===== src/rtl/codec_sample_sched.sv =====
// Per-frame sample scheduler: captures a stereo sample pair on each valid rise and
// runs both channels through a shared-multiplier 4-tap FIR, left channel then right.
module codec_sample_sched #(
   parameter int unsigned TAPS = 4
) (
   input  logic        clk,
   input  logic        rst_n,
   input  logic        valid,
   input  logic [15:0] lft_in,
   input  logic [15:0] rht_in,
   input  logic        cfg_wr,
   input  logic [1:0]  cfg_addr,
   input  logic [15:0] cfg_data,
   output logic        cfg_rdy,
   output logic [15:0] lft_out,
   output logic [15:0] rht_out,
   output logic        busy,
   output logic        done,
   output logic        overrun
);

   localparam int unsigned DW  = 16;
   localparam int unsigned PW  = 32;
   localparam int unsigned AW  = 34;
   localparam int unsigned KW  = $clog2(TAPS);
   localparam int unsigned FRAC = 14;
   localparam logic [KW-1:0]        K_LAST = KW'(TAPS - 1);
   localparam logic signed [AW-1:0] SAT_HI = 34'sd32767;
   localparam logic signed [AW-1:0] SAT_LO = -34'sd32768;

   typedef enum logic [1:0] {
      S_IDLE = 2'd0,
      S_LMAC = 2'd1,
      S_RMAC = 2'd2,
      S_WB   = 2'd3
   } state_e;

   state_e                state_q, state_d;
   logic [KW-1:0]         k_q, k_d;
   logic signed [AW-1:0]  acc_q, acc_d;
   logic [DW-1:0]         lres_q, lres_d, rres_q, rres_d;
   logic [DW-1:0]         lft_out_q, lft_out_d, rht_out_q, rht_out_d;
   logic                  done_q, done_d, busy_q, busy_d, cfg_rdy_q, cfg_rdy_d;
   logic                  overrun_q, overrun_d, valid_q;
   logic signed [DW-1:0]  xl_q [TAPS];
   logic signed [DW-1:0]  xl_d [TAPS];
   logic signed [DW-1:0]  xr_q [TAPS];
   logic signed [DW-1:0]  xr_d [TAPS];
   logic signed [DW-1:0]  coef_q [TAPS];
   logic signed [DW-1:0]  coef_d [TAPS];

   logic                  start_c;
   logic signed [DW-1:0]  mul_a_c, mul_b_c;
   logic signed [PW-1:0]  prod_c;
   logic signed [AW-1:0]  acc_nxt_c;
   logic [DW-1:0]         sat_c;

   // Q2.14 accumulator back to a 16-bit sample with clipping
   function automatic logic [DW-1:0] sat16(input logic signed [AW-1:0] a);
      logic signed [AW-1:0] s;
      s = a >>> FRAC;
      if (s > SAT_HI)      sat16 = 16'h7FFF;
      else if (s < SAT_LO) sat16 = 16'h8000;
      else                 sat16 = s[DW-1:0];
   endfunction

   assign start_c   = valid & ~valid_q;

   // single shared multiplier; the operand mux picks the channel by state
   assign mul_a_c   = coef_q[k_q];
   assign mul_b_c   = (state_q == S_RMAC) ? xr_q[k_q] : xl_q[k_q];
   assign prod_c    = mul_a_c * mul_b_c;
   assign acc_nxt_c = acc_q + $signed({{(AW-PW){prod_c[PW-1]}}, prod_c});
   assign sat_c     = sat16(acc_nxt_c);

   always_comb begin
      state_d   = state_q;
      k_d       = k_q;
      acc_d     = acc_q;
      lres_d    = lres_q;
      rres_d    = rres_q;
      lft_out_d = lft_out_q;
      rht_out_d = rht_out_q;
      done_d    = 1'b0;
      overrun_d = overrun_q;
      xl_d      = xl_q;
      xr_d      = xr_q;
      coef_d    = coef_q;

      if (cfg_wr && cfg_rdy_q) coef_d[cfg_addr] = cfg_data;
      if (start_c && (state_q != S_IDLE)) overrun_d = 1'b1;

      case (state_q)
         S_IDLE: begin
            if (start_c) begin
               for (int i = TAPS - 1; i > 0; i--) begin
                  xl_d[i] = xl_q[i-1];
                  xr_d[i] = xr_q[i-1];
               end
               xl_d[0] = lft_in;
               xr_d[0] = rht_in;
               acc_d   = '0;
               k_d     = '0;
               state_d = S_LMAC;
            end
         end
         S_LMAC: begin
            acc_d = acc_nxt_c;
            k_d   = k_q + 1'b1;
            if (k_q == K_LAST) begin
               lres_d  = sat_c;
               acc_d   = '0;
               state_d = S_RMAC;
            end
         end
         S_RMAC: begin
            acc_d = acc_nxt_c;
            k_d   = k_q + 1'b1;
            if (k_q == K_LAST) begin
               rres_d  = sat_c;
               acc_d   = '0;
               state_d = S_WB;
            end
         end
         S_WB: begin
            lft_out_d = lres_q;
            rht_out_d = rres_q;
            done_d    = 1'b1;
            state_d   = S_IDLE;
         end
         default: state_d = S_IDLE;
      endcase

      busy_d    = (state_d != S_IDLE);
      cfg_rdy_d = (state_d == S_IDLE);
   end

   always_ff @(posedge clk or negedge rst_n) begin
      if (!rst_n) begin
         state_q   <= S_IDLE;
         k_q       <= '0;
         acc_q     <= '0;
         lres_q    <= '0;
         rres_q    <= '0;
         lft_out_q <= '0;
         rht_out_q <= '0;
         done_q    <= 1'b0;
         busy_q    <= 1'b0;
         cfg_rdy_q <= 1'b1;
         overrun_q <= 1'b0;
         valid_q   <= 1'b0;
         for (int i = 0; i < TAPS; i++) begin
            xl_q[i]   <= '0;
            xr_q[i]   <= '0;
            coef_q[i] <= '0;
         end
         coef_q[0] <= 16'sh4000;
      end else begin
         state_q   <= state_d;
         k_q       <= k_d;
         acc_q     <= acc_d;
         lres_q    <= lres_d;
         rres_q    <= rres_d;
         lft_out_q <= lft_out_d;
         rht_out_q <= rht_out_d;
         done_q    <= done_d;
         busy_q    <= busy_d;
         cfg_rdy_q <= cfg_rdy_d;
         overrun_q <= overrun_d;
         valid_q   <= valid;
         xl_q      <= xl_d;
         xr_q      <= xr_d;
         coef_q    <= coef_d;
      end
   end

   assign cfg_rdy = cfg_rdy_q;
   assign lft_out = lft_out_q;
   assign rht_out = rht_out_q;
   assign busy    = busy_q;
   assign done    = done_q;
   assign overrun = overrun_q;

endmodule


===== config.mk =====
export PLATFORM = asap7
export DESIGN_NAME = codec_sample_sched
export DESIGN_NICKNAME = d
export VERILOG_FILES = /design/src/rtl/codec_sample_sched.sv
export SDC_FILE = /design/constraint.sdc
export NUM_CORES = 1
export LEC_CHECK = 0
export ABC_AREA = 0
export ABC_CLOCK_PERIOD_IN_PS = 1565
export BUFFER_PORTS_ARGS = -buffer_cell BUFx2_ASAP7_75t_R
export CAP_MARGIN = 20
export CORE_ASPECT_RATIO = 1.1
export CORE_MARGIN = 0.75
export CORE_UTILIZATION = 64
export CORNER = TC
export DETAILED_ROUTE_END_ITERATION = 8
export PLACE_DENSITY = 0.84
export SKIP_LAST_GASP = 1
export SLEW_MARGIN = 25
export SYNTH_ARGS = -nofsm -noshare
export SYNTH_HDL_FRONTEND = slang
export SYNTH_SLANG_ARGS = --single-unit

===== constraint.sdc =====
# times in ps, capacitances in fF
create_clock -name clk -period 1565 [get_ports clk]
set_clock_uncertainty 15 [all_clocks]
set_input_delay 234.75 -clock clk [delete_from_list [all_inputs] [get_ports clk]]
set_output_delay 234.75 -clock clk [all_outputs]
set_load 2 [all_outputs]

==> metrics.md, run 1 <==
| Metric | Value |
|---|---|
| Outcome | `complete, no violations` |
| Inserted Diodes | `0` |
| Level count of the clock H-tree | `1` |
| Post-cts repair resize count | `0` |
| Leading register cell type out of synthesis | `DFFASRHQNx1_ASAP7_75t_R` |
| Commonest cells after routing, fill and taps aside | `595 x INVx1_ASAP7_75t_R, 319 x NAND2x1_ASAP7_75t_R, 299 x DFFASRHQNx1_ASAP7_75t_R, 299 x TIEHIx1_ASAP7_75t_R, 282 x FAx1_ASAP7_75t_R` |
| Net count of the finished layout | `3,503` |
| Routed length on M2 | `about 2200 microns` |
| Synthesis-to-finish area growth | `6.31%` |
| Fraction of final layout cells sized beyond drive strength 1 | `roughly 28%` |
| WP data required | `1618 ps` |
| Post-DP HPWL | `between 5000 and 6000 microns` |
| Share of the core filled with cells | `around two thirds` |
| Insertion delay to the later sink of the worst-skew pair | `95 ps` |
| Normalized max-slew margin | `between 20% and 30%` |
| Netlist cell types | `54` |
| Drc violations | `0` |
| Core Box Area | `578 sq um` |
| Cell area after synthesis | `~370 sq um` |
| Buffer type at the clock tree root | `BUFx8_ASAP7_75t_R` |
| Commonest non-fill, non-tap cell in the layout | `INVx1_ASAP7_75t_R` |
| Die extent in y | `26.8 microns` |
| Class of the most critical setup path | `reg -> reg` |
| Input/output buffers | `~90` |
| Kind of start point of the critical path | `flip-flop` |
| WL per Instance | `2.14 microns` |
| Post-layout minimum cycle time | `1336 ps` |
| Non-Filler Cell Area, Final | `approximately 400 sq um` |
| Effective utilization at floorplan | `64.6%` |
| Vias in the first global route | `23,700` |
| Final number of hold-violating endpoints | `0` |
| Share of async-settable or async-resettable flops after synthesis | `100%` |
| Final worst path period share | `85.3%` |
| Detailed-router iteration count before antenna repair | `6` |
| Gate count of the mapped netlist | `2,898` |
| Number of routed nets with antenna violations | `0` |
| Gpl congestion | `0.592` |
| Clock tree from TritonCTS | `built` |
| Classification of the worst-slack hold path | `reg -> reg` |
| Total Routing Usage GR | `13.5%` |
| Number of buffers added by the clock tree synthesis step | `18` |
| I/O pin cnt | `90` |
| Maximum operating frequency | `0.749 GHz` |
| Total number of yosys warnings | `1` |
| Max Root-Sink Buffers | `3` |
| Number of buffers inserted by post-CTS setup repair | `0` |
| Seq/Total Area, Yosys | `30.4%` |
| Via count | `24,500` |
| Worst hold-check slack | `42.0 ps` |
| Worst-Margin Slew | `250 ps` |
| Endpoint kind of the worst setup timing path | `flip-flop` |
| Post-DP Area | `between 300 and 400 sq um` |
| Length of routed M4 wiring | `817 microns` |
| Setup TNS | `0 ps` |
| Crit path arrival time | `1388 ps` |
| Most common cell type on the critical path | `MAJx2_ASAP7_75t_R` |
| Total of hold buffers inserted after clock tree synthesis | `0` |
| Initial detailed-routing violation count | `about 640` |
| Number of synthesized register bits | `299` |
| Floorplan die width | `approximately 25 microns` |
| Global-route wire length before repair | `11,900 microns` |
| Die Outline Area | `657 sq um` |
| RSZ-0062 raised after global routing | `false` |
| Delay contributed by the slowest stage of the critical path | `99 ps` |
| Maximum number of pins on one net before global-route repair | `158` |
| Drt total wl | `7190 microns` |
| Number of setup violations in the final report | `0` |
| Crit-path slowest cell | `INVx1_ASAP7_75t_R` |
| Syn_area_per_cell | `about 0.13 sq um` |
| Clock transition at the registers of the reported paths | `17 ps` |
| Max-slew violations | `0` |
| Clock net sink count | `299` |
| Number of max-cap violations | `0` |
| Maximum fanout encountered on the critical timing path | `57` |
| Wire length on M3 | `4040 microns` |
| Number of standard-cell rows in the floorplan | `93` |
| Mean number of vias per cell | `around 7.3` |
| Remaining Overflow, GRT | `0` |
## kinds of logic after synthesis
family | Yosys count | share of synthesized area (%)
AOI/OAI and AO/OA | 517 | 15.4
xor gates and xnor gates | 150 | 6.48
adders and majority gates | 335 | 17.3
buffers and inverters | 759 | 10.5
DFF | 299 | 30.4
other | 1 | 0.0117
and+or+nand+nor | 837 | 19.9
## cell usage after synthesis, types with 4 or more instances
master                   count  area share [%]
AND2x2_ASAP7_75t_R         205             4.8
AO21x1_ASAP7_75t_R          94             2.2
AOI21x1_ASAP7_75t_R         58             1.8
XNOR2x1_ASAP7_75t_R          7            0.33
AO221x1_ASAP7_75t_R         35             1.4
AND4x1_ASAP7_75t_R           4            0.11
BUFx3_ASAP7_75t_R            6            0.14
DFFASRHQNx1_ASAP7_75t_R    299              30
AO22x1_ASAP7_75t_R          24            0.84
OA211x2_ASAP7_75t_R         60             1.9
XOR2x2_ASAP7_75t_R          56             2.4
BUFx6f_ASAP7_75t_R           5            0.20
BUFx2_ASAP7_75t_R          144             2.8
MAJx2_ASAP7_75t_R           53             1.9
OAI21x1_ASAP7_75t_R         29            0.91
AO32x1_ASAP7_75t_R           6            0.19
FAx1_ASAP7_75t_R           282              15
OR3x1_ASAP7_75t_R           29            0.68
XNOR2x2_ASAP7_75t_R         86             3.7
NOR2x1_ASAP7_75t_R         109             2.6
OR4x1_ASAP7_75t_R           10            0.27
AND3x1_ASAP7_75t_R          85             2.0
OR2x2_ASAP7_75t_R           62             1.5
INVx1_ASAP7_75t_R          596             7.0
OAI22x1_ASAP7_75t_R          9            0.35
OA21x2_ASAP7_75t_R         185             5.1
NAND2x1_ASAP7_75t_R        319             7.5
## critical path, delay by kind of cell (launching register included)
family | cells | cell delay [ps]
adders and majority gates | 10 | 459
DFF | 1 | 93
and+or+nand+nor | 7 | 286
AOI/OAI and AO/OA | 5 | 190
buffers and inverters | 6 | 226
## layer usage
| layer | track usage (%) | vias to the layer above | share of wire (%) |
|---|---|---|---|
| M3 | 30.9 | 1817 | 56 |
| M5 | 1.68 | 0 | 1.8 |
| M1 | - | 8532 | - |
| M4 | 1.76 | 132 | 11 |
| M7 | 0 | - | 0 |
| M2 | 30.9 | 14100 | 31 |
| M6 | 0 | 0 | 0 |
## final timing paths
path                            startpoint    endpoint  slack [ps]  depth (start not counted)
worst min register to register     xr_q[0]     xr_q[0]          42                          1
worst max-delay path                k_q[0]   rres_q[5]         229                         28
worst max register to register      k_q[0]   rres_q[5]         229                         28
max in group asynchronous            rst_n  coef_q[62]        1177                          3
min in group asynchronous            rst_n    xl_q[58]         127                          1
worst min-delay path               xr_q[0]     xr_q[0]          42                          1
## stage by stage
step / setup slack (ps) / std cells
after floorplan: 193 / 3196
after global placement: 285 / 3330
after detailed placement: 253 / 3331
after CTS: 254 / 3362
after global routing: 204 / 3364
final: 229 / 3364
## final cells by class
type / count / area, sq um
Tie cell: 299 / 13.1
Multi-Input combinational cell: 1839 / 220
Timing Repair Buffer: 112 / 10.1
Tap cell: 186 / 5.42
Fill cell: 2793 / 181
Clock buffer: 24 / 6.21
Clock inverter: 7 / 1.66
Inverter: 598 / 26.3
Sequential cell: 299 / 113
## sequential cells by signal, indices dropped and copies added (netlist names)
register	count
coef_q	64
valid_q	1
acc_q	34
overrun	1
rht_out	16
rres_q	16
xr_q	64
state_q	2
xl_q	64
k_q	2
lft_out	16
lres_q	16
cfg_rdy	1
busy	1
done	1
Power of run 1 is not shown: default switching activity piles up to over one toggle a cycle in this logic, so the estimate is an artifact.
==> run 2, diff against run 1 <==
Settings changed: CORE_MARGIN 0.75 to 1, CTS_CLUSTER_SIZE from default to 24, RECOVER_POWER from default to 25.
==> metrics.md, run 2 (synthesized netlist as in run 1, its figures left out) <==
| Metric | Value |
|---|---|
| Outcome | `finished, violations left` |
| Violated checks | `slew limit` |
| Beginning of the worst hold path | `xr_q[1]` |
| Detailed-router iteration count before antenna repair | `6 (unchanged)` |
| Commonest non-fill, non-tap cell in the layout | `INVx1_ASAP7_75t_R` |
| Number of routed nets with antenna violations | `0 (unchanged)` |
| Crit path arrival time | `1458 ps (+69 ps)` |
| Vias in the first global route | `23,800 (+0.56%)` |
| Hold Path End | `xr_q[1]` |
| Clock transition at the registers of the reported paths | `20 ps (+2 ps)` |
| I/O pin cnt | `90 (unchanged)` |
| Maximum fanout encountered on the critical timing path | `79 (+39%)` |
| Global-route wire length before repair | `11,900 microns (about the same)` |
| Worst-Margin Slew | `328 ps (+78.0 ps)` |
| Delay contributed by the slowest stage of the critical path | `104 ps (+5 ps)` |
| Number of max-cap violations | `0 (unchanged)` |
| Normalized max-slew margin | `-2.56% (-24 points)` |
| Clock net sink count | `299 (unchanged)` |
| Die extent in y | `27.3 microns (+1.9%)` |
| Max Root-Sink Buffers | `3 (unchanged)` |
| Endpoint kind of the worst setup timing path | `flip-flop` |
| Synthesis-to-finish area growth | `6.20% (about the same)` |
| Mean number of vias per cell | `7.39 (+1.3%)` |
| Crit path launch | `k_q[0]` |
| Gpl congestion | `0.604 (+2.0%)` |
| Depth of the worst hold-timing path | `1 (unchanged)` |
| Input/output buffers | `89 (unchanged)` |
| Number of fill cells | `2,762 (-1.1%)` |
| Inserted Diodes | `0 (unchanged)` |
| Worst r2r path cells | `27 (-3.6%)` |
| Via count | `24,900 (+1.3%)` |
| Insertion delay to the later sink of the worst-skew pair | `94 ps (about the same)` |
| Top delay family on crit path | `adder cells` |
| Remaining Overflow, GRT | `0 (unchanged)` |
| Crit-path slowest cell | `FAx1_ASAP7_75t_R` |
| Commonest cells after routing, fill and taps aside | `595 x INVx1_ASAP7_75t_R, 319 x NAND2x1_ASAP7_75t_R, 299 x DFFASRHQNx1_ASAP7_75t_R, 299 x TIEHIx1_ASAP7_75t_R, 282 x FAx1_ASAP7_75t_R` |
| Critical path buffers and inverters | `6 (unchanged)` |
| RSZ-0062 raised after global routing | `false` |
| WP data required | `1621 ps (+3 ps)` |
| Total of hold buffers inserted after clock tree synthesis | `0 (unchanged)` |
| Class of the most critical setup path | `reg -> reg` |
| Post-layout minimum cycle time | `1402 ps (+66.2 ps)` |
| Number of setup violations in the final report | `0 (unchanged)` |
| Fraction of final layout cells sized beyond drive strength 1 | `27.5% (about the same)` |
| Post-cts repair resize count | `0 (unchanged)` |
| Largest registers | `coef_q x64, xl_q x64, xr_q x64` |
| Most common cell type on the critical path | `FAx1_ASAP7_75t_R` |
| Floorplan die width | `25.0 microns (+2.0%)` |
| Die Outline Area | `683 sq um (+3.9%)` |
| Setup TNS | `0 ps (unchanged)` |
| Final worst path period share | `89.6% (+4.2 points)` |
| Total Routing Usage GR | `13.1% (-0.35 points)` |
| Level count of the clock H-tree | `1 (unchanged)` |
| Classification of the worst-slack hold path | `reg -> reg` |
| Clock tree from TritonCTS | `built` |
| Initial detailed-routing violation count | `699 (+9.4%)` |
| Drc violations | `0 (unchanged)` |
| Worst-case register-to-register setup slack | `163 ps (-66 ps)` |
| Number of buffers inserted by post-CTS setup repair | `0 (unchanged)` |
| Reg-to-Reg Start | `k_q[0]` |
| Maximum operating frequency | `0.713 GHz (-4.7%)` |
| Drt total wl | `7230 microns (+0.53%)` |
| Maximum number of pins on one net before global-route repair | `155 (-1.9%)` |
| Number of buffers added by the clock tree synthesis step | `18 (unchanged)` |
| RR Endpoint | `rres_q[11]` |
| Final number of hold-violating endpoints | `0 (unchanged)` |
| Number of standard-cell rows in the floorplan | `93 (unchanged)` |
| Buffer type at the clock tree root | `BUFx8_ASAP7_75t_R` |
| Effective utilization at floorplan | `64.7% (+0.15 points)` |
| Worst hold-check slack | `44.4 ps (+2.35 ps)` |
| WL per Instance | `2.15 microns (+0.50%)` |
| Net count of the finished layout | `3,503 (unchanged)` |
| Post-DP HPWL | `5420 microns (-1.1%)` |
| Max-slew violations | `21 (+21)` |
| Kind of start point of the critical path | `flip-flop` |
| Core Box Area | `576 sq um (-0.23%)` |
-- run 2: cell count changes in the layout (fill, tap and decap cells not counted), moves of 2 or more --
cell / delta
BUFx2_ASAP7_75t_R: +3
BUFx10_ASAP7_75t_R: +3
BUFx6f_ASAP7_75t_R: -4
BUFx3_ASAP7_75t_R: +2
BUFx24_ASAP7_75t_R: -2
CKINVDCx5p33_ASAP7_75t_R: -2
BUFx16f_ASAP7_75t_R: +2
-- run 2: per-stage QoR --
stage / setup slack, ps / instances / util, % / instance area, sq um
6_report: 163 / 3365 / 68.7 / 396
5_1_grt: 115 / 3365 / 68.7 / 396
4_1_cts: 227 / 3361 / 68.5 / 395
3_5_place_dp: 230 / 3329 / 67.1 / 387
3_3_place_gp: 244 / 3329 / 67.1 / 387
2_1_floorplan: 193 / 3196 / - / 386
-- run 2: layout make-up --
class / instances / area [sq um] / share of cell area, %
Tie cell: 299 / 13.1 / 3.30
Tap cell: 186 / 5.42 / 1.37
Inverter: 598 / 26.3 / 6.63
Multi-Input combinational cell: 1839 / 220 / 55.6
Timing Repair Buffer: 112 / 9.46 / 2.39
Clock buffer: 27 / 6.82 / 1.72
Clock inverter: 5 / 1.25 / 0.317
Sequential cell: 299 / 113 / 28.6
-- run 2: how the worst max path moves through the flow --
stage	slack [ps]	to	cells past startpoint
finish	163	rres_q[11]	27
detailed placement	230	rres_q[4]	31
CTS	227	lres_q[3]	31
global placement	244	rres_q[6]	31
floorplan	193	lres_q[10]	37
global route	115	rres_q[11]	24
-- run 2: per-layer routing --
metal	vias up	wire length (microns)	GRT usage, %	share of wire, %
M1	8536	-	-	-
M7	-	0	0	0
M6	0	0	0	0
M4	119	898	2.11	12
M5	0	148	1.61	2.0
M2	14200	2180	30.3	30
M3	2026	4000	29.8	55
Power of run 2 is left out for the same reason.
==> run 3, diff against run 2 <==
Settings changed: ABC_CLOCK_PERIOD_IN_PS 1565 to 1660, CORE_UTILIZATION 64 to 65, PLACE_DENSITY 0.84 to 0.85, REMOVE_ABC_BUFFERS from default to 1.
Clock period 1565 ps to 1660 ps, I/O delays scaled along.
==> metrics.md, run 3 (synthesized netlist as in run 1, its figures left out) <==
| Metric | Value |
|---|---|
| Outcome | `finished, violations left` |
| Violated checks | `slew limit` |
| Total instance count after detailed placement | `3,327 (-0.060%)` |
| Buffer type at the clock tree root | `BUFx8_ASAP7_75t_R` |
| Largest registers | `coef_q x64, xl_q x64, xr_q x64` |
| Number of buffers added by the clock tree synthesis step | `18 (unchanged)` |
| Number of max-cap violations | `0 (unchanged)` |
| Number of standard-cell rows in the floorplan | `92 (-1.1%)` |
| Maximum operating frequency | `0.666 GHz (-6.6%)` |
| Gpl congestion | `0.610 (+0.94%)` |
| RSZ-0062 raised after global routing | `false` |
| Kind of start point of the critical path | `flip-flop` |
| Level count of the clock H-tree | `1 (unchanged)` |
| Fraction of final layout cells sized beyond drive strength 1 | `27.5% (about the same)` |
| Post-DP HPWL | `5230 microns (-3.6%)` |
| Core Box Area | `566 sq um (-1.8%)` |
| Commonest cells after routing, fill and taps aside | `595 x INVx1_ASAP7_75t_R, 319 x NAND2x1_ASAP7_75t_R, 299 x DFFASRHQNx1_ASAP7_75t_R, 299 x TIEHIx1_ASAP7_75t_R, 282 x FAx1_ASAP7_75t_R` |
| Drt total wl | `6970 microns (-3.6%)` |
| Clock transition at the registers of the reported paths | `18 ps (-2 ps)` |
| Floorplan die width | `24.8 microns (-0.71%)` |
| WL per Instance | `2.07 microns (-3.6%)` |
| Total Routing Usage GR | `12.8% (-0.33 points)` |
| Classification of the worst-slack hold path | `reg -> reg` |
| Crit path arrival time | `1559 ps (+101 ps)` |
| Mean number of vias per cell | `7.26 (-1.7%)` |
| Input/output buffers | `89 (unchanged)` |
| Net count of the finished layout | `3,502 (-0.029%)` |
| Drc violations | `0 (unchanged)` |
| Global-route wire length before repair | `11,600 microns (-2.2%)` |
| Clock net sink count | `299 (unchanged)` |
| Remaining Overflow, GRT | `0 (unchanged)` |
| Commonest non-fill, non-tap cell in the layout | `INVx1_ASAP7_75t_R` |
| Maximum number of pins on one net before global-route repair | `150 (-3.2%)` |
| Maximum fanout encountered on the critical timing path | `47 (-41%)` |
| Max-slew violations | `108 (+410%)` |
| Vias in the first global route | `23,800 (-0.18%)` |
| Initial detailed-routing violation count | `690 (-1.3%)` |
| Post-cts repair resize count | `0 (unchanged)` |
| Detailed-router iteration count before antenna repair | `4 (-2)` |
| Via count | `24,400 (-1.8%)` |
| Die Outline Area | `674 sq um (-1.4%)` |
| Number of buffers inserted by post-CTS setup repair | `0 (unchanged)` |
| Total of hold buffers inserted after clock tree synthesis | `0 (unchanged)` |
| Post-layout minimum cycle time | `1501 ps (+99.5 ps)` |
| Clock tree from TritonCTS | `built` |
| Max Root-Sink Buffers | `3 (unchanged)` |
| Effective utilization at floorplan | `65.9% (+1.2 points)` |
| Inserted Diodes | `0 (unchanged)` |
| Class of the most critical setup path | `reg -> reg` |
| Final worst path period share | `90.4% (+0.87 points)` |
| Number of routed nets with antenna violations | `0 (unchanged)` |
| Synthesis-to-finish area growth | `5.93%` |
| Die extent in y | `27.1 microns (-0.71%)` |
| WP data required | `1717 ps (+96 ps)` |
| Number of setup violations in the final report | `0 (unchanged)` |
| Number of standard cells in the final layout excluding fillers | `3,362 (-0.089%)` |
| Endpoint kind of the worst setup timing path | `flip-flop` |
| Final number of hold-violating endpoints | `0 (unchanged)` |
| Normalized max-slew margin | `-11.4% (-8.8 points)` |
| Worst-Margin Slew | `356 ps (+28.2 ps)` |
| Insertion delay to the later sink of the worst-skew pair | `95 ps (+2 ps)` |
| I/O pin cnt | `90 (unchanged)` |
run 3: changes by cell type in the layout (fill, tap and decap cells not counted), sizes merged:
cell,change
CKINVDC,+1
BUF,-4
INV,+2
run 3: path summary, 6_finish.rpt:
kind | start | to | slack, ps | cells after the start
worst max-delay path | k_q[1] | lres_q[0] | 159 | 26
worst min-delay path | xr_q[0] | xr_q[0] | 43 | 1
worst max register to register | k_q[1] | lres_q[0] | 159 | 26
worst min register to register | xr_q[0] | xr_q[0] | 43 | 1
max in group asynchronous | rst_n | lres_q[10] | 883 | 5
min in group asynchronous | rst_n | coef_q[38] | 139 | 1
run 3: critical path: stages (launching register included):
cell	delay, ps
DFFASRHQNx1_ASAP7_75t_R	56
BUFx3_ASAP7_75t_R	47
INVx1_ASAP7_75t_R	124
OA211x2_ASAP7_75t_R	87
AO21x1_ASAP7_75t_R	24
OA21x2_ASAP7_75t_R	60
XOR2x2_ASAP7_75t_R	51
XOR2x2_ASAP7_75t_R	35
AND2x2_ASAP7_75t_R	39
FAx1_ASAP7_75t_R	111
INVx1_ASAP7_75t_R	58
FAx1_ASAP7_75t_R	83
FAx1_ASAP7_75t_R	81
FAx1_ASAP7_75t_R	50
INVx1_ASAP7_75t_R	21
FAx1_ASAP7_75t_R	97
XOR2x2_ASAP7_75t_R	59
NAND2x1_ASAP7_75t_R	20
OA21x2_ASAP7_75t_R	28
MAJx2_ASAP7_75t_R	28
MAJx2_ASAP7_75t_R	32
OA211x2_ASAP7_75t_R	39
INVx1_ASAP7_75t_R	10
AND4x1_ASAP7_75t_R	38
AND3x1_ASAP7_75t_R	27
AO21x2_ASAP7_75t_R	58
AO221x1_ASAP7_75t_R	45
run 3: cell type report:
class / count / area, sq um
sequential: 299 / 113
inverter: 598 / 26.3
clock inverter: 8 / 1.72
multi-input combinational: 1839 / 220
tap: 184 / 5.37
timing repair buffer: 111 / 8.82
tie: 299 / 13.1
fill: 2745 / 171
clock buffer: 24 / 6.04
run 3: per-stage QoR:
step / instance area [sq um] / utilization [%] / worst slack, ps / hold slack (ps) / setup TNS, ps
global route: 395 / 69.8 / 113 / 43.3 / 0
detailed placement: 387 / 68.3 / 187 / 42.7 / 0
global placement: 387 / 68.3 / 213 / 42.0 / 0
finish: 395 / 69.8 / 159 / 42.7 / 0
CTS: 395 / 69.7 / 187 / 42.2 / 0
floorplan: 373 / - / -91.3 / 40.1 / -2737
run 3: per-layer routing:
layer	vias to the layer above	track usage, %	wire length [microns]	part of all wire, %
M1	8532	-	-	-
M2	14000	29.5	2130	31
M3	1750	28.7	3830	55
M4	147	2.05	840	12
M5	2	1.96	164	2.4
M6	0	0.00925	0	0
M7	-	0.00830	0	0
Power of run 3 is left out for the same reason.
